Note: the PDK is modified. The flow below ran on IHP SG13G2 with a modified .lib file, in which the cells' delays, pin capacitances and power were randomly rescaled. The results are therefore not those of the original IHP SG13G2. The other PDK files (.lef, .gds, wire RC) are unchanged.

**config.mk**
```make
export PLATFORM = ihp-sg13g2
export DESIGN_NAME = alu_op_sequencer
export DESIGN_NICKNAME = d
export VERILOG_FILES = /design/src/rtl/alu_ctrl_pkg.sv /design/src/rtl/btn_debounce_edge.sv /design/src/rtl/alu_op_sequencer.sv
export SDC_FILE = /design/constraint.sdc
export NUM_CORES = 1
export LEC_CHECK = 0
export ABC_AREA = 1
export BUFFER_PORTS_ARGS = -buffer_cell sg13g2_buf_2
export CAP_MARGIN = 20
export CORE_AREA = 18 18 119 122
export DETAILED_ROUTE_END_ITERATION = 8
export DIE_AREA = 0 0 137 140
export LIB_FILES = /design/modified/sg13g2_stdcell_typ_1p20V_25C.lib
export MAX_ROUTING_LAYER = Metal4
export PLACE_DENSITY = 0.69
export SYNTH_ARGS = -nofsm -noshare
export SYNTH_HDL_FRONTEND = slang
export SYNTH_SLANG_ARGS = --single-unit
```
**constraint.sdc**
```tcl
create_clock -name clk -period 0.8 [get_ports clk]
set_input_delay 0.16 -clock clk [delete_from_list [all_inputs] [get_ports clk]]
set_output_delay 0.16 -clock clk [all_outputs]
set_load 0.01 [all_outputs]
```
**src/rtl/alu_ctrl_pkg.sv**
```systemverilog
// Shared opcode constants, sequencer state type and helpers for the ALU
// operation sequencer.
package alu_ctrl_pkg;

    localparam logic [3:0] OP_ADD = 4'd0;
    localparam logic [3:0] OP_SUB = 4'd1;
    localparam logic [3:0] OP_AND = 4'd2;
    localparam logic [3:0] OP_OR  = 4'd3;
    localparam logic [3:0] OP_XOR = 4'd4;
    localparam logic [3:0] OP_LSR = 4'd5;
    localparam logic [3:0] OP_LSL = 4'd6;
    localparam logic [3:0] OP_MOD = 4'd7;
    localparam logic [3:0] OP_MUL = 4'd8;
    localparam logic [3:0] OP_DIV = 4'd9;
    localparam logic [3:0] OP_MAX = 4'd9;

    typedef enum logic [1:0] {
        IDLE,
        LOAD,
        EXEC,
        DONE
    } seq_state_t;

    // Opcodes whose result is undefined when the divisor is zero.
    function automatic logic is_div_op(input logic [3:0] op);
        return (op == OP_MOD) || (op == OP_DIV);
    endfunction

endpackage

```
**src/rtl/btn_debounce_edge.sv**
```systemverilog
// Button conditioner: 2-flop synchronizer, debounce counter and a one-cycle
// pulse on each accepted press (falling edge of the active-low level).
module btn_debounce_edge #(
    parameter int DEBOUNCE_CYCLES = 16
) (
    input  logic clk,
    input  logic rst_n,
    input  logic btn_n,
    output logic press
);

    localparam int CW = $clog2(DEBOUNCE_CYCLES);

    logic          sync_1;
    logic          sync_2;
    logic          level;
    logic [CW-1:0] cnt;
    logic          accept;

    // cnt counts consecutive samples that disagree with the accepted level;
    // the Nth such sample flips the level.
    assign accept = (sync_2 != level) && (cnt == CW'(DEBOUNCE_CYCLES - 1));

    always_ff @(posedge clk) begin
        if (!rst_n) begin
            sync_1 <= 1'b1;
            sync_2 <= 1'b1;
            level  <= 1'b1;
            cnt    <= '0;
            press  <= 1'b0;
        end else begin
            sync_1 <= btn_n;
            sync_2 <= sync_1;
            press  <= accept && !sync_2;
            if (sync_2 == level) begin
                cnt <= '0;
            end else if (accept) begin
                level <= sync_2;
                cnt   <= '0;
            end else begin
                cnt <= cnt + CW'(1);
            end
        end
    end

endmodule

```
**src/rtl/alu_op_sequencer.sv**
```systemverilog
// Opcode selection from two debounced buttons and a LOAD/EXEC/DONE sequence
// that drives an external ALU and captures its result and flags.
module alu_op_sequencer
    import alu_ctrl_pkg::*;
#(
    parameter int N               = 4,
    parameter int DEBOUNCE_CYCLES = 16,
    parameter int EXEC_CYCLES     = 1
) (
    input  logic         clk,
    input  logic         rst_n,
    input  logic         btn_inc_n,
    input  logic         btn_dec_n,
    input  logic         start,
    input  logic [N-1:0] sw_a,
    input  logic [N-1:0] sw_b,
    input  logic [N-1:0] alu_result,
    input  logic         alu_v,
    input  logic         alu_c,
    input  logic         alu_n,
    input  logic         alu_z,
    output logic [N-1:0] alu_a,
    output logic [N-1:0] alu_b,
    output logic [3:0]   alu_control,
    output logic [3:0]   op_q,
    output logic [N-1:0] result_q,
    output logic [3:0]   flags_q,
    output logic         busy,
    output logic         done,
    output logic         err_div0
);

    localparam int EW = (EXEC_CYCLES > 1) ? $clog2(EXEC_CYCLES) : 1;

    // Handshake: start is a one-cycle request honoured only in IDLE (ignored
    // while busy); done pulses once, in the cycle result_q/flags_q update.
    seq_state_t    state;
    seq_state_t    state_next;
    logic [EW-1:0] exec_cnt;
    logic          launch;
    logic          capture;
    logic          inc_press;
    logic          dec_press;
    logic          div0;

    btn_debounce_edge #(.DEBOUNCE_CYCLES(DEBOUNCE_CYCLES)) u_btn_inc (
        .clk   (clk),
        .rst_n (rst_n),
        .btn_n (btn_inc_n),
        .press (inc_press)
    );

    btn_debounce_edge #(.DEBOUNCE_CYCLES(DEBOUNCE_CYCLES)) u_btn_dec (
        .clk   (clk),
        .rst_n (rst_n),
        .btn_n (btn_dec_n),
        .press (dec_press)
    );

    always_ff @(posedge clk) begin
        if (!rst_n) begin
            state <= IDLE;
        end else begin
            state <= state_next;
        end
    end

    always_comb begin
        state_next = state;
        launch     = 1'b0;
        capture    = 1'b0;
        case (state)
            IDLE: begin
                if (start) begin
                    state_next = LOAD;
                    launch     = 1'b1;
                end
            end
            LOAD: state_next = EXEC;
            EXEC: begin
                if (exec_cnt == EW'(EXEC_CYCLES - 1)) begin
                    state_next = DONE;
                    capture    = 1'b1;
                end
            end
            DONE: state_next = IDLE;
            default: state_next = IDLE;
        endcase
    end

    always_ff @(posedge clk) begin
        if (!rst_n) begin
            exec_cnt <= '0;
        end else if (state == LOAD) begin
            exec_cnt <= '0;
        end else if (state == EXEC) begin
            exec_cnt <= exec_cnt + EW'(1);
        end
    end

    assign div0 = is_div_op(alu_control) && (alu_b == '0);

    always_ff @(posedge clk) begin
        if (!rst_n) begin
            alu_a       <= '0;
            alu_b       <= '0;
            alu_control <= '0;
            result_q    <= '0;
            flags_q     <= '0;
            err_div0    <= 1'b0;
        end else if (launch) begin
            alu_a       <= sw_a;
            alu_b       <= sw_b;
            alu_control <= op_q;
            err_div0    <= 1'b0;
        end else if (capture) begin
            if (div0) begin
                result_q <= '0;
                flags_q  <= 4'b0001;
                err_div0 <= 1'b1;
            end else begin
                result_q <= alu_result;
                flags_q  <= {alu_v, alu_c, alu_n, alu_z};
            end
        end
    end

    // Presses outside IDLE are dropped; simultaneous inc and dec cancel.
    always_ff @(posedge clk) begin
        if (!rst_n) begin
            op_q <= '0;
        end else if ((state == IDLE) && (inc_press ^ dec_press)) begin
            if (inc_press) begin
                op_q <= (op_q == OP_MAX) ? OP_ADD : op_q + 4'd1;
            end else begin
                op_q <= (op_q == OP_ADD) ? OP_MAX : op_q - 4'd1;
            end
        end
    end

    assign busy = (state != IDLE);
    assign done = (state == DONE);

endmodule

```
**ihp-sg13g2_excerpts/config.mk**
```make
# From ihp-sg13g2/config.mk (excerpt)
# The design's config.mk overrides what is set with ?=.
export DONT_USE_CELLS += \
sg13g2_lgcp_1 \
sg13g2_sighold \
sg13g2_slgcp_1 \
sg13g2_dfrbp_2
export IO_PLACER_V ?= Metal2
export IO_PLACER_H ?= Metal3
export MIN_ROUTING_LAYER    ?= Metal2
export MAX_ROUTING_LAYER    ?= Metal5
```
**ihp-sg13g2_excerpts/tech.lef**
```lef
# From ihp-sg13g2/lef/sg13g2_tech.lef (excerpt)
LAYER Metal1
  TYPE ROUTING ;
  DIRECTION HORIZONTAL ;
  PITCH 0.42 ;
  WIDTH 0.16 ;
END Metal1
LAYER Metal2
  TYPE ROUTING ;
  DIRECTION VERTICAL ;
  PITCH 0.48 ;
  WIDTH 0.20 ;
END Metal2
LAYER Metal3
  TYPE ROUTING ;
  DIRECTION HORIZONTAL ;
  PITCH 0.42 ;
  WIDTH 0.20 ;
END Metal3
LAYER Metal4
  TYPE ROUTING ;
  DIRECTION VERTICAL ;
  PITCH 0.48 ;
  WIDTH 0.20 ;
END Metal4
LAYER Metal5
  TYPE ROUTING ;
  DIRECTION HORIZONTAL ;
  PITCH 0.42 ;
  WIDTH 0.20 ;
END Metal5
# From ihp-sg13g2/lef/sg13g2_stdcell.lef (excerpt)
SITE CoreSite
  CLASS CORE ;
  SIZE 0.48 BY 3.78 ;
END CoreSite
```
**ihp-sg13g2_excerpts/setRC.tcl**
```tcl
# From ihp-sg13g2/setRC.tcl (excerpt)
# kohm/um and pF/um, for estimates until the routed wires are extracted.
set_layer_rc -layer Metal2 -resistance 2.53519E-03 -capacitance 1.69121E-04
set_layer_rc -layer Metal3 -resistance 1.54329E-03 -capacitance 1.82832E-04
set_layer_rc -layer Metal4 -resistance 6.31424E-04 -capacitance 1.66454E-04
set_layer_rc -layer Metal5 -resistance 6.84051E-04 -capacitance 8.57431E-05
set_wire_rc -signal -resistance 2.07259E-03 -capacitance 1.73072E-04
set_wire_rc -clock -resistance 2.48603E-03 -capacitance 1.44812E-04
```
**ihp-sg13g2_excerpts/modified/cells.lib**
```liberty
/* Modified .lib (not the original IHP SG13G2 values) */
/* An excerpt, not the whole library; the values are the modified ones that the flow read. Cells:
   for some kinds of gate, the type with the most total area after synthesis of run 1. Some cells of
   the worst setup path after synthesis of run 1 are included. Delay tables are given for some arcs
   of that path, cut to the rows and columns near its slews and loads. Where several tables fit an
   arc's edges, the slowest sets its delay; tables that set no delay on this path are left out. The
   other tables are samples, cut to their first index points. Other cells, attributes and tables are
   omitted. */
/* /design/modified/sg13g2_stdcell_typ_1p20V_25C.lib (modified) */
library (sg13g2_stdcell_typ_1p20V_25C) {
  delay_model : table_lookup;
  capacitive_load_unit (1,pf);
  leakage_power_unit : "1pW";
  time_unit : "1ns";
  voltage_unit : "1V";
  input_threshold_pct_fall : 50;
  input_threshold_pct_rise : 50;
  nom_voltage : 1.2;
  output_threshold_pct_fall : 50;
  output_threshold_pct_rise : 50;
  slew_lower_threshold_pct_fall : 20;
  slew_lower_threshold_pct_rise : 20;
  slew_upper_threshold_pct_fall : 80;
  slew_upper_threshold_pct_rise : 80;
  power_lut_template (POWER_7x7ds1) {
    variable_1 : input_transition_time;
    variable_2 : total_output_net_capacitance;
  }
  lu_table_template (TIMING_DELAY_7x7ds1) {
    variable_1 : input_net_transition;
    variable_2 : total_output_net_capacitance;
  }
  power_lut_template (passive_POWER_7x1ds1) {
    variable_1 : input_transition_time;
  }
  cell (sg13g2_a21oi_1) {
    area : 9.072;
    cell_leakage_power : 138.517;
    pin (Y) {
      direction : "output";
      function : "!((A1*A2)+B1)";
      max_capacitance : 0.3;
      timing () {
        related_pin : "B1";
        timing_sense : negative_unate;
        timing_type : combinational;
        when : "(A1 * !A2)";
        cell_fall (TIMING_DELAY_7x7ds1) {
          index_1 ("0.0186, 0.0966");
          index_2 ("0.001, 0.0234");
          values ( \
            "0.0153602, 0.0513036", \
            "0.0303935, 0.0831609" \
          );
        }
      }
      internal_power () {
        related_pin : "B1";
        rise_power (POWER_7x7ds1) {
          index_1 ("0.0186, 0.0966");
          index_2 ("0.001, 0.0234");
          values ( \
            "0.00284417, 0.00341164", \
            "0.00276878, 0.00309601" \
          );
        }
      }
    }
    pin (A1) {
      direction : "input";
      capacitance : 0.0029235;
      rise_capacitance : 0.00289634;
      fall_capacitance : 0.00295066;
    }
    pin (A2) {
      direction : "input";
      capacitance : 0.00295801;
      rise_capacitance : 0.00300295;
      fall_capacitance : 0.00291307;
    }
    pin (B1) {
      direction : "input";
      capacitance : 0.00279194;
      rise_capacitance : 0.00286034;
      fall_capacitance : 0.00272356;
    }
  }
  cell (sg13g2_and2_1) {
    area : 9.072;
    cell_leakage_power : 268.34;
    pin (X) {
      direction : "output";
      function : "(A*B)";
      max_capacitance : 0.3;
      timing () {
        related_pin : "A";
        timing_sense : positive_unate;
        timing_type : combinational;
        cell_rise (TIMING_DELAY_7x7ds1) {
          index_1 ("0.0186, 0.0966, 0.174");
          index_2 ("0.001, 0.0234");
          values ( \
            "0.0437563, 0.0891541", \
            "0.0650016, 0.111042", \
            "0.0789433, 0.125529" \
          );
        }
      }
    }
    pin (A) {
      direction : "input";
      capacitance : 0.00266969;
      rise_capacitance : 0.00267159;
      fall_capacitance : 0.00266778;
    }
    pin (B) {
      direction : "input";
      capacitance : 0.00266293;
      rise_capacitance : 0.00271897;
      fall_capacitance : 0.00260688;
    }
  }
  cell (sg13g2_buf_8) {
    area : 23.5872;
    cell_leakage_power : 914.351;
    pin (X) {
      direction : "output";
      function : "A";
      max_capacitance : 2.4;
      timing () {
        related_pin : "A";
        timing_sense : positive_unate;
        timing_type : combinational;
        cell_fall (TIMING_DELAY_7x7ds1) {
          index_1 ("0.0186, 0.0966");
          index_2 ("0.001, 0.1872, 0.312");
          values ( \
            "0.0434982, 0.088723, 0.113368", \
            "0.0691366, 0.115196, 0.139883" \
          );
        }
      }
    }
    pin (A) {
      direction : "input";
      capacitance : 0.00668131;
      rise_capacitance : 0.0067929;
      fall_capacitance : 0.00656972;
    }
  }
  cell (sg13g2_dfrbpq_1) {
    area : 48.9888;
    cell_leakage_power : 1000.61;
    pin (Q) {
      direction : "output";
      function : "IQ";
      max_capacitance : 0.3;
      timing () {
        related_pin : "CLK";
        timing_sense : non_unate;
        timing_type : rising_edge;
        cell_fall (TIMING_DELAY_7x7ds1) {
          index_1 ("0.0186, 0.0966");
          index_2 ("0.001, 0.0234");
          values ( \
            "0.158914, 0.215392", \
            "0.197651, 0.254259" \
          );
        }
      }
    }
    pin (CLK) {
      direction : "input";
      capacitance : 0.00310204;
      rise_capacitance : 0.00332567;
      fall_capacitance : 0.00284114;
      internal_power () {
        rise_power (passive_POWER_7x1ds1) {
          index_1 ("0.0186, 0.0966");
          values ( \
            "0.0174539, 0.0168436" \
          );
        }
      }
    }
    pin (D) {
      direction : "input";
      capacitance : 0.00158997;
      rise_capacitance : 0.00157867;
      fall_capacitance : 0.00160129;
    }
    pin (RESET_B) {
      direction : "input";
      capacitance : 0.00569706;
      rise_capacitance : 0.00570818;
      fall_capacitance : 0.00568779;
    }
    ff (IQ,IQN) {
      clear : "RESET_B'";
      clocked_on : "CLK";
      next_state : "D";
    }
  }
  cell (sg13g2_inv_1) {
    area : 5.4432;
    cell_leakage_power : 70.5636;
    pin (Y) {
      direction : "output";
      function : "!(A)";
      max_capacitance : 0.3;
    }
    pin (A) {
      direction : "input";
      capacitance : 0.00298215;
      rise_capacitance : 0.00303597;
      fall_capacitance : 0.00292834;
    }
  }
  cell (sg13g2_inv_4) {
    area : 10.8864;
    pin (Y) {
      direction : "output";
      function : "!(A)";
      max_capacitance : 1.2;
      timing () {
        related_pin : "A";
        timing_sense : negative_unate;
        timing_type : combinational;
        cell_rise (TIMING_DELAY_7x7ds1) {
          index_1 ("0.0186, 0.0966");
          index_2 ("0.001, 0.0936");
          values ( \
            "0.0147048, 0.0742804", \
            "0.0273381, 0.111605" \
          );
        }
      }
    }
    pin (A) {
      direction : "input";
      capacitance : 0.0116699;
      rise_capacitance : 0.0118792;
      fall_capacitance : 0.0114606;
    }
  }
  cell (sg13g2_nand2_1) {
    area : 7.2576;
    cell_leakage_power : 159.241;
    pin (Y) {
      direction : "output";
      function : "!(A*B)";
      max_capacitance : 0.3;
      internal_power () {
        related_pin : "B";
        rise_power (POWER_7x7ds1) {
          index_1 ("0.0186, 0.0966, 0.174");
          index_2 ("0.001, 0.0234");
          values ( \
            "0.00197569, 0.00212513", \
            "0.00182118, 0.00198725", \
            "0.00193902, 0.00192479" \
          );
        }
      }
    }
    pin (A) {
      direction : "input";
      capacitance : 0.00331882;
      rise_capacitance : 0.00336679;
      fall_capacitance : 0.00327085;
    }
    pin (B) {
      direction : "input";
      capacitance : 0.00342484;
      rise_capacitance : 0.00356043;
      fall_capacitance : 0.00328923;
    }
  }
  cell (sg13g2_nand2_2) {
    area : 10.8864;
    pin (Y) {
      direction : "output";
      function : "!(A*B)";
      max_capacitance : 0.6;
      timing () {
        related_pin : "A";
        timing_sense : negative_unate;
        timing_type : combinational;
        cell_fall (TIMING_DELAY_7x7ds1) {
          index_1 ("0.0186, 0.0966");
          index_2 ("0.001, 0.0468, 0.078");
          values ( \
            "0.0202641, 0.0937955, 0.142339", \
            "0.0355249, 0.124016, 0.173149" \
          );
        }
      }
    }
    pin (A) {
      direction : "input";
      capacitance : 0.00643036;
      rise_capacitance : 0.00653685;
      fall_capacitance : 0.00632388;
    }
    pin (B) {
      direction : "input";
      capacitance : 0.0065701;
      rise_capacitance : 0.00684516;
      fall_capacitance : 0.00629504;
    }
  }
  cell (sg13g2_nor2_1) {
    area : 7.2576;
    cell_leakage_power : 100.337;
    pin (Y) {
      direction : "output";
      function : "!(A+B)";
      max_capacitance : 0.3;
      timing () {
        related_pin : "A";
        timing_sense : negative_unate;
        timing_type : combinational;
        cell_rise (TIMING_DELAY_7x7ds1) {
          index_1 ("0.0186, 0.0966, 0.174");
          index_2 ("0.001, 0.0234, 0.039");
          values ( \
            "0.0440453, 0.181563, 0.275831", \
            "0.0688911, 0.214242, 0.308827", \
            "0.0823914, 0.242756, 0.338547" \
          );
        }
      }
    }
    pin (A) {
      direction : "input";
      capacitance : 0.0035576;
      rise_capacitance : 0.00352425;
      fall_capacitance : 0.00359094;
    }
    pin (B) {
      direction : "input";
      capacitance : 0.0034153;
      rise_capacitance : 0.00350154;
      fall_capacitance : 0.00332905;
    }
  }
  cell (sg13g2_o21ai_1) {
    area : 9.072;
    cell_leakage_power : 138.038;
    pin (Y) {
      direction : "output";
      function : "!((A1+A2)*B1)";
      max_capacitance : 0.3;
      timing () {
        related_pin : "A2";
        timing_sense : negative_unate;
        timing_type : combinational;
        cell_rise (TIMING_DELAY_7x7ds1) {
          index_1 ("0.0186, 0.0966");
          index_2 ("0.001, 0.0234");
          values ( \
            "0.0573141, 0.212037", \
            "0.0861395, 0.246952" \
          );
        }
      }
    }
    pin (A1) {
      direction : "input";
      capacitance : 0.00357384;
      rise_capacitance : 0.00367203;
      fall_capacitance : 0.00347566;
    }
    pin (A2) {
      direction : "input";
      capacitance : 0.00354104;
      rise_capacitance : 0.00373919;
      fall_capacitance : 0.00334288;
    }
    pin (B1) {
      direction : "input";
      capacitance : 0.00340221;
      rise_capacitance : 0.0034976;
      fall_capacitance : 0.00330682;
    }
  }
  cell (sg13g2_tiehi) {
    area : 7.2576;
    cell_leakage_power : 75.4859;
    pin (L_HI) {
      direction : "output";
      function : "1";
    }
  }
  cell (sg13g2_xnor2_1) {
    area : 14.5152;
    cell_leakage_power : 225.93;
    pin (Y) {
      direction : "output";
      function : "!(A^B)";
      max_capacitance : 0.3;
      timing () {
        related_pin : "A";
        timing_sense : non_unate;
        timing_type : combinational;
        cell_rise (TIMING_DELAY_7x7ds1) {
          index_1 ("0.0186, 0.0966, 0.174");
          index_2 ("0.001, 0.0234");
          values ( \
            "0.0489565, 0.167773", \
            "0.073744, 0.196725", \
            "0.0891425, 0.22173" \
          );
        }
      }
    }
    pin (A) {
      direction : "input";
      capacitance : 0.00432878;
      rise_capacitance : 0.00435433;
      fall_capacitance : 0.00430322;
    }
    pin (B) {
      direction : "input";
      capacitance : 0.003918;
      rise_capacitance : 0.0039344;
      fall_capacitance : 0.0039016;
    }
  }
}
```
Results with the modified .lib:
---- The excerpt's cells in the synthesized netlist of run 1 ----
instances and area
  cell              number  area of all instances (µm²)
  dfrbpq_1          44      2,155.5
  a21oi_1           43      390.1
  nand2_1           40      290.3
  inv_1             43      234.1
  o21ai_1           17      154.2
  nand2_2           6       65.3
  nor2_1            8       58.1
  buf_8             2       47.2
  inv_4             4       43.5
  xnor2_1           2       29.0
  and2_1            2       18.1
  tiehi             1       7.3
  other types (13)  46      455.4
  total             258     3,948.1

---- Cell delays on the worst setup path before layout of run 1 ----
Ideal clock, no wire load.
start of the path
  path type ............................... reg-to-reg
  clock arrival at the launching flip-flop .. 0.0000 ns
arc by arc
  cell      pins    edge in and out  input transition (ns)  output load (pF)  arc delay (ns)
  dfrbpq_1  CLK->Q  rise->fall       0.0000                 0.0180            0.1926
  inv_4     A->Y    fall->rise       0.0652                 0.0165            0.0347
  nand2_2   A->Y    rise->fall       0.0286                 0.0242            0.0604
  inv_4     A->Y    fall->rise       0.0607                 0.0136            0.0315
  nand2_2   A->Y    rise->fall       0.0255                 0.0253            0.0613
  buf_8     A->X    fall->fall       0.0626                 0.0325            0.0657
  o21ai_1   A2->Y   fall->rise       0.0201                 0.0029            0.0707
  a21oi_1   B1->Y   rise->fall       0.0691                 0.0016            0.0264
at the end point
  data arrival time ....................... 0.5433 ns
  data required time ...................... 0.6774 ns
  setup slack ............................. 0.1341 ns

Results with the modified .lib:
==> results.cfg, run 1 <==
[run_status]
outcome = complete, no violations

[global_routing]
grt_pass1_wl_um = 10900
grt_usage_pct = 7.06
metal2_usage_pct = 12.9
grt_use_metal4_pct = 0.148
first_global_vias = 1870
grtUsagemetal3_pct = 7.82
grt_max_degree = 9
antenna_found_initial = 0
top_usage_layer = Metal2
grt.overflow.total = 0

[setup_path]
path_cells = buf_1 -> buf_2
timing.critical_path.slowest_cell_delay_ns = 0.27
r2r_cells = 8
rrSetupSlack_ns = 0.08
rr_startpoint = state[0]$_SDFFE_PN0P_
critPathBufInv = 2
crit_required_ns = 0.64
crit_family = flip-flops
cp.depth = 2
worst-endpoint-arrival_ns = 0.57
startpoint_type = flip-flop
critPathMaxFanout = 8
slowest_stage = dfrbpq_1
crit_type = flip-flop to primary output
r2r_end = result_q[1]$_SDFFE_PN0P_
end_kind = primary output

[yosys]
synth_largest_area_cell = dfrbpq_1
ys_top_cells_by_count = dfrbpq_1 (44), a21oi_1 (43), inv_1 (43)
yosysSeqAreaShare_pct = 54.6
syn_inst = 258
yosysMostFrequentCell = dfrbpq_1
synthDistinctLibCells = 25
synthFlopType = dfrbpq_1
syn_area_mm2 = 0.00395
ys_ff_latch = 44
yosys-top-cells-area = dfrbpq_1 (55%), a21oi_1 (9.9%), nand2_1 (7.4%)
avgSynthCellArea_um2 = 15.3
synth_warnings = 1
synth_top_area_share_pct = 54.6

[routing]
num_vias = 1780
first_pass_iters = 4
detail_route.wirelength_um = 6600
wl_per_cell_um = 17.9
antenna_left = 0
wl_metal2_um = 3550
via_per_inst = 4.84
wl_metal4_um = 107
drc_errors = 0
drt_iter0_markers = 42
wl_metal3_um = 2940

[floorplanning]
taps = 0
core_area_mm2 = 0.0102
dieArea_mm2 = 0.0192
fp.dieH_um = 140
initial_core_util_pct = 38.6
fp.dieW_um = 137
rows = 27
ios = 48

[clock_tree]
cts_sinks = 44
h-tree-depth = 3
numCtsBuffers = 9
cts_root_buf = buf_4
insertion_delay_ns = 0.15
cts_tree = done
path_clk_slew_ns = 0.03
cts_hold_buf = 0
clockBufferDepth = 2

[sta]
setup-violations-final = 0
skew_ns = 0.00420
setup_tns_ns = 0
hold_violations = 0
maxSlewViolCount = 0
rsz0062_at_grt = false
fmaxAchievable_ghz = 1.38
drv_fanout = 0
relSlewSlack_pct = 93.2
worst_pin_slew_ns = 0.171
fin_crit_sh_pct = 90.7
period_needed_ns = 0.725

[power_and_ir_drop]
vdd_drop_max_uv = 12300
power.density_mw_per_mm2 = 1330
leakage_nw = 473
finalPower_mw = 6.47

[layout]
antenna_cells = 0
drive_gt1_share_pct = 21.7
syn_to_final_growth_pct = 22.8
final_nets = 387

[worst_hold_path]
hp-class = input port to flip-flop
min_from = btn_inc_n
min_path_cells = 2
hold_path_end = u_btn_inc.sync_1$_SDFF_PN1_

[placement]
gp_congestion = 0.662
io_buffers = 47
dp_hpwl_um = 5280

[flow_run]
drv_cap = 0
what timing repair did:
item                                    in CTS  in global routing
setup buffers                                0                  0
gates resized for setup                      0                  7
endpoints found under the setup margin       0                 13
where the power goes:
part / internal (mW) / switching [mW]
registers: 4.88 / 0.0384
logic: 0.210 / 0.235
clock network: 0.584 / 0.519
total: 5.68 / 0.792
placed cells by master (no fill, tap or decap), drive strengths merged:
master	n
dfrbpq	44
tiehi	44
nand3	9
inv	55
nor2b	1
a21o	3
nand2	46
nor2	9
and2	2
xnor2	2
a21oi	43
nand2b	14
nand3b	2
a221oi	1
nand4	1
nor3	2
buf	73
o21ai	17
per-layer routing:
layer | part of all wire [%] | vias up
Metal5 | 0 | -
Metal4 | 1.6 | 0
Metal3 | 45 | 27
Metal2 | 54 | 736
Metal1 | - | 1017
layout make-up:
type,instances,area (um^2)
Fill cell,644,5390
Sequential cell,44,2160
Multi-Input combinational cell,152,1350
Timing Repair Buffer,64,564
Tie cell,44,319
Inverter,51,307
Clock buffer,9,131
Clock inverter,4,21.8
stage by stage:
| stage | setup WS (ns) | area, um^2 | hold WS, ns | instances | utilization (%) |
|---|---|---|---|---|---|
| 6_report | 0.0747 | 4850 | 0.135 | 368 | 47.4 |
| 5_1_grt | 0.000945 | 4850 | 0.118 | 368 | 47.4 |
| 4_1_cts | 0.0386 | 4830 | 0.126 | 368 | 47.2 |
| 3_5_place_dp | 0.0505 | 4680 | 0.247 | 355 | 45.7 |
| 3_3_place_gp | 0.0644 | 4680 | 0.245 | 355 | 45.7 |
| 2_1_floorplan | 0.134 | 4260 | 0.241 | 301 | - |
worst max path at each step:
stage / startpoint / end
6_report: op_q[0]$_SDFFE_PN0P_ / op_q[0]
5_1_grt: alu_b[1]$_SDFFE_PN0P_ / flags_q[2]$_SDFFE_PN0P_
4_1_cts: state[1]$_SDFFE_PN0P_ / done
3_5_place_dp: state[1]$_SDFFE_PN0P_ / result_q[1]$_SDFFE_PN0P_
3_3_place_gp: alu_b[1]$_SDFFE_PN0P_ / flags_q[2]$_SDFFE_PN0P_
2_1_floorplan: state[1]$_SDFFE_PN0P_ / alu_control[2]$_SDFFE_PN0P_
registers in the layout, summed over array words and instances (netlist names), 2 cells and up:
register / flops
result_q: 4
u_btn_inc.cnt: 4
alu_a: 4
alu_b: 4
op_q: 4
alu_control: 4
u_btn_dec.cnt: 4
flags_q: 4
state: 2
logic make-up after synthesis:
family,count (synthesis),synth area share (%)
AO/OA/AOI/OAI,64,15.1
AND/OR/NAND/NOR,86,18.2
flip-flops,44,54.6
buffers and inverters,61,11.2
XOR/XNOR,2,0.735
other,1,0.184
Power figures use the tool's default switching activity.
==> inputs of run 2 (changes only) <==
--- a/config.mk
+++ b/config.mk
@@ -6,14 +6,14 @@
 export NUM_CORES = 1
 export LEC_CHECK = 0
 export ABC_AREA = 1
-export BUFFER_PORTS_ARGS = -buffer_cell sg13g2_buf_2
 export CAP_MARGIN = 20
-export CORE_AREA = 18 18 119 122
+export CORE_AREA = 18 18 108 134
 export DETAILED_ROUTE_END_ITERATION = 8
-export DIE_AREA = 0 0 137 140
+export DIE_AREA = 0 0 126 152
+export DONT_BUFFER_PORTS = 1
 export LIB_FILES = /design/modified/sg13g2_stdcell_typ_1p20V_25C.lib
 export MAX_ROUTING_LAYER = Metal4
-export PLACE_DENSITY = 0.69
+export PLACE_DENSITY = 0.63
 export SYNTH_ARGS = -nofsm -noshare
 export SYNTH_HDL_FRONTEND = slang
 export SYNTH_SLANG_ARGS = --single-unit
Results with the modified .lib:
==> results.cfg, run 2 (synthesized netlist as in run 1, its figures left out) <==
[floorplanning]
fp.dieW_um = 126
initial_core_util_pct = 38.8
fp.dieH_um = 152
ios = 48
taps = 0
core_area_mm2 = 0.0102
dieArea_mm2 = 0.0192
rows = 30

[sta]
holdWs_ns = 0.0763
setup_ws_ns = 0.0564
setup_tns_ns = 0
hold_violations = 0
setup-violations-final = 0
fin_crit_sh_pct = 93.0
rsz0062_at_grt = true
worst_pin_slew_ns = 0.174
skew_ns = 0.00309
drv_fanout = 0
period_needed_ns = 0.744
maxSlewViolCount = 0
fmaxAchievable_ghz = 1.34
relSlewSlack_pct = 93.1

[layout]
final_nets = 348
drive_gt1_share_pct = 9.42
fillers = 662
most-common-layout-cells = inv_1 (47), tiehi (44), a21oi_1 (43), dfrbpq_1 (42), nand2_1 (40)
final_cell_count_no_fill = 329
syn_to_final_growth_pct = 13.3
final_common_cell = inv_1
antenna_cells = 0

[flow_run]
drv_cap = 0

[worst_hold_path]
hp-class = input port to flip-flop

[clock_tree]
cts_root_buf = buf_4
cts_tree = done
numCtsBuffers = 9
h-tree-depth = 3
insertion_delay_ns = 0.15
cts_hold_buf = 0
cts_sinks = 44
clockBufferDepth = 2
post_cts.repair.setup_buffers = 0
path_clk_slew_ns = 0.03

[routing]
via_per_inst = 5.08
num_vias = 1670
wl_metal2_um = 3800
antenna_left = 0
detail_route.wirelength_um = 6600
drc_errors = 0
drt_iter0_markers = 85
wl_per_cell_um = 20.1
first_pass_iters = 4
wl_metal3_um = 2680
wl_metal4_um = 126

[power_and_ir_drop]
power.density_mw_per_mm2 = 1420
power_frac_seq_pct = 78.0
vdd_drop_max_uv = 7250
leakage_nw = 490
switching_share_pct = 12.0
combPwrFrac_pct = 4.7
clkPwrFrac_pct = 17.3
p_sw_mw = 0.759
intPower_mw = 5.59

[global_routing]
grt_pass1_wl_um = 10200
grt_max_degree = 24
grt.overflow.total = 0
first_global_vias = 1635
grt_usage_pct = 6.86
antenna_found_initial = 0

[setup_path]
crit_type = flip-flop to primary output
crit_required_ns = 0.64
end_kind = primary output
startpoint_type = flip-flop
worst-endpoint-arrival_ns = 0.58
path_cells = inv_4 -> nor2_2 -> buf_1
timing.critical_path.slowest_cell_delay_ns = 0.21
critPathMaxFanout = 4
slowest_stage = dfrbpq_2

[placement]
dp_hpwl_um = 5110
gp_congestion = 0.628
io_buffers = 0
pre_cts_ws_ns = 0.0248
place_inst = 316

[run_status]
outcome = complete, no violations
-- run 2: critical path: cells and delay by family (launching register included) --
kind                   cells  cell delay [ns]
buffers and inverters      2             0.12
DFF                        1             0.21
and+or+nand+nor            1             0.10
-- run 2: what timing repair did --
item | 4_1_cts | 5_1_grt
setup endpoints to repair | 1 | 13
pin swaps | 0 | 0
resized for setup | 1 | 4
gates cloned | 0 | 0
-- run 2: final cells by class --
cell class / count / area, um^2 / area share [%]
sequential: 44 / 2160 / 48.3
multi-input combinational: 152 / 1350 / 30.1
tie: 44 / 319 / 7.14
inverter: 51 / 307 / 6.86
timing repair buffer: 25 / 187 / 4.18
clock buffer: 9 / 131 / 2.92
clock inverter: 4 / 21.8 / 0.487
-- run 2: path summary, 6_finish.rpt --
| path | start | end | slack, ns | depth (start not counted) |
|---|---|---|---|---|
| setup reg to reg | state[1]$_SDFFE_PN0P_ | alu_control[1]$_SDFFE_PN0P_ | 0.06 | 7 |
| hold / removal | rst_n | u_btn_inc.sync_1$_SDFF_PN1_ | 0.08 | 1 |
| hold reg to reg | u_btn_dec.sync_1$_SDFF_PN1_ | u_btn_dec.sync_2$_SDFF_PN1_ | 0.25 | 1 |
| setup / recovery | state[1]$_SDFFE_PN0P_ | done | 0.06 | 3 |
-- run 2: power by group through the flow --
stage	sequential, mW	clock [mW]	combinational [mW]
final	4.95	1.10	0.301
after global routing	4.95	1.25	0.345
after CTS	4.95	1.15	0.299
after detailed placement	4.99	0	0.296
after global placement	4.99	0	0.289
after floorplan	4.98	0	0.250
-- run 2: stage by stage --
| stage | power, mW | area, um^2 | utilization, % |
|---|---|---|---|
| detailed placement | 5.29 | 4310 | 42.3 |
| floorplan | 5.22 | 4260 | - |
| global placement | 5.28 | 4310 | 42.3 |
| finish | 6.35 | 4470 | 43.9 |
| global route | 6.55 | 4470 | 43.9 |
| CTS | 6.39 | 4470 | 43.9 |
-- run 2: metal layers --
metal	part of all wire, %	GRT usage, %
Metal2	58	13.6
Metal3	41	6.85
Metal4	1.9	0.121
Metal5	0	-
==> inputs of run 3 (changes only) <==
--- a/config.mk
+++ b/config.mk
@@ -6,14 +6,14 @@
 export NUM_CORES = 1
 export LEC_CHECK = 0
 export ABC_AREA = 1
+export BUFFER_PORTS_ARGS = -buffer_cell sg13g2_buf_2
 export CAP_MARGIN = 20
-export CORE_AREA = 18 18 108 134
+export CORE_AREA = 18 18 95 117
 export DETAILED_ROUTE_END_ITERATION = 8
-export DIE_AREA = 0 0 126 152
-export DONT_BUFFER_PORTS = 1
+export DIE_AREA = 0 0 113 135
 export LIB_FILES = /design/modified/sg13g2_stdcell_typ_1p20V_25C.lib
 export MAX_ROUTING_LAYER = Metal4
-export PLACE_DENSITY = 0.63
+export PLACE_DENSITY_LB_ADDON = 0.1
 export SYNTH_ARGS = -nofsm -noshare
 export SYNTH_HDL_FRONTEND = slang
 export SYNTH_SLANG_ARGS = --single-unit
Results with the modified .lib:
==> results.cfg, run 3 (synthesized netlist as in run 1, its figures left out) <==
[setup_path]
critPathMaxFanout = 8
crit_family = flip-flops
slowest_stage = dfrbpq_2
crit_required_ns = 0.82
path_cells = inv_4 -> nand2_1 -> inv_1 -> nand2_2 -> buf_2 -> a21oi_1 -> nand2_1 -> a21oi_1
worst-endpoint-arrival_ns = 0.76
r2r_end = result_q[1]$_SDFFE_PN0P_
critPathBufInv = 3
timing.critical_path.slowest_cell_delay_ns = 0.20
crit_type = flip-flop to flip-flop
rrSetupSlack_ns = 0.07
crit_path_start = state[0]$_SDFFE_PN0P_
end_kind = flip-flop
r2r_cells = 8
rr_startpoint = state[0]$_SDFFE_PN0P_
startpoint_type = flip-flop

[power_and_ir_drop]
power.density_mw_per_mm2 = 1330
power_frac_seq_pct = 76.5
leakage_nw = 233
p_sw_mw = 0.763
switching_share_pct = 11.9
intPower_mw = 5.67
clkPwrFrac_pct = 16.7
combPwrFrac_pct = 6.8
finalPower_mw = 6.43
vdd_drop_max_uv = 24300

[worst_hold_path]
hold_path_end = u_btn_inc.sync_1$_SDFF_PN1_
min_from = btn_inc_n
hp-class = input port to flip-flop
min_path_cells = 2

[sta]
hold_violations = 0
drv_fanout = 0
setup_tns_ns = 0
period_needed_ns = 0.731
relSlewSlack_pct = 94.1
worst_pin_slew_ns = 0.148
setup_ws_ns = 0.0690
maxSlewViolCount = 0
holdWs_ns = 0.138
fin_crit_sh_pct = 91.4
setup-violations-final = 0
fmaxAchievable_ghz = 1.37
rsz0062_at_grt = false
skew_ns = 0.00223

[clock_tree]
cts_root_buf = buf_4
cts_hold_buf = 0
h-tree-depth = 3
insertion_delay_ns = 0.14
post_cts.repair.setup_buffers = 0
cts_sinks = 44
clockBufferDepth = 2
cts_resized = 0
numCtsBuffers = 9
cts_tree = done
path_clk_slew_ns = 0.03

[floorplanning]
rows = 25
taps = 0
dieArea_mm2 = 0.0153
fp.dieW_um = 113
ios = 48
fp.dieH_um = 135
initial_core_util_pct = 54.7
core_area_mm2 = 0.00721

[layout]
fillers = 384
postLayoutCoreUtil_pct = 67.0
syn_to_final_growth_pct = 22.4
final_nets = 386
final_common_cell = buf_2
drive_gt1_share_pct = 21.5
antenna_cells = 0
most-common-layout-cells = buf_2 (52), inv_1 (47), tiehi (44), a21oi_1 (43), dfrbpq_1 (42)

[global_routing]
first_global_vias = 1880
antenna_found_initial = 0
grt_usage_pct = 8.71
grt.overflow.total = 0
grt_max_degree = 9
grt_pass1_wl_um = 10500

[routing]
via_per_inst = 4.87
wl_metal4_um = 46
detail_route.wirelength_um = 6500
wl_metal2_um = 3930
first_pass_iters = 4
drt_iter0_markers = 103
num_vias = 1786
wl_per_cell_um = 17.7
antenna_left = 0
drc_errors = 0
wl_metal3_um = 2530

[placement]
io_buffers = 47
gp_congestion = 0.578
dp_hpwl_um = 5160
pre_cts_ws_ns = 0.0371

[flow_run]
drv_cap = 0

[run_status]
outcome = complete, no violations
## run 3: metrics by stage
stage / std cells / area (um^2)
after floorplan: 301 / 4260
after global placement: 354 / 4680
after global routing: 367 / 4830
after detailed placement: 354 / 4680
final: 367 / 4830
after CTS: 367 / 4830
## run 3: layout make-up
cell class | count | area, um^2 | area share (%)
Clock buffer | 9 | 131 | 2.70
Clock inverter | 4 | 21.8 | 0.450
Inverter | 51 | 307 | 6.34
Multi-Input combinational cell | 152 | 1340 | 27.8
Sequential cell | 44 | 2160 | 44.7
Tie cell | 44 | 319 | 6.61
Timing Repair Buffer | 63 | 552 | 11.4
## run 3: worst reg2reg max path: stages, from the launching register on
cell and delay (ns):
dfrbpq_2 0.20, inv_4 0.03, nand2_1 0.04, inv_1 0.04
nand2_2 0.06, buf_2 0.09, a21oi_1 0.06, nand2_1 0.04
a21oi_1 0.04
## run 3: power by group through the flow
stage	combinational (mW)	sequential [mW]	clock (mW)
6_report	0.436	4.92	1.08
5_1_grt	0.488	4.93	1.20
4_1_cts	0.439	4.92	1.11
3_5_place_dp	0.436	4.96	0
3_3_place_gp	0.431	4.96	0
2_1_floorplan	0.250	4.98	0
## run 3: worst max-delay path by stage
stage	end	slack, ns	depth (start not counted)
floorplan	alu_control[2]$_SDFFE_PN0P_	0.13	7
global placement	alu_a[2]$_SDFFE_PN0P_	0.08	5
detailed placement	result_q[1]$_SDFFE_PN0P_	0.04	7
CTS	result_q[1]$_SDFFE_PN0P_	0.03	7
global route	done	0.003	3
finish	result_q[1]$_SDFFE_PN0P_	0.07	8
## run 3: routing by layer
metal   vias up  GRT usage, %  share of wire (%)
Metal1     1014             -                  -
Metal2      760          16.6                 60
Metal5        -             -                  0
Metal4        0        0.0630               0.71
Metal3       12          9.32                 39
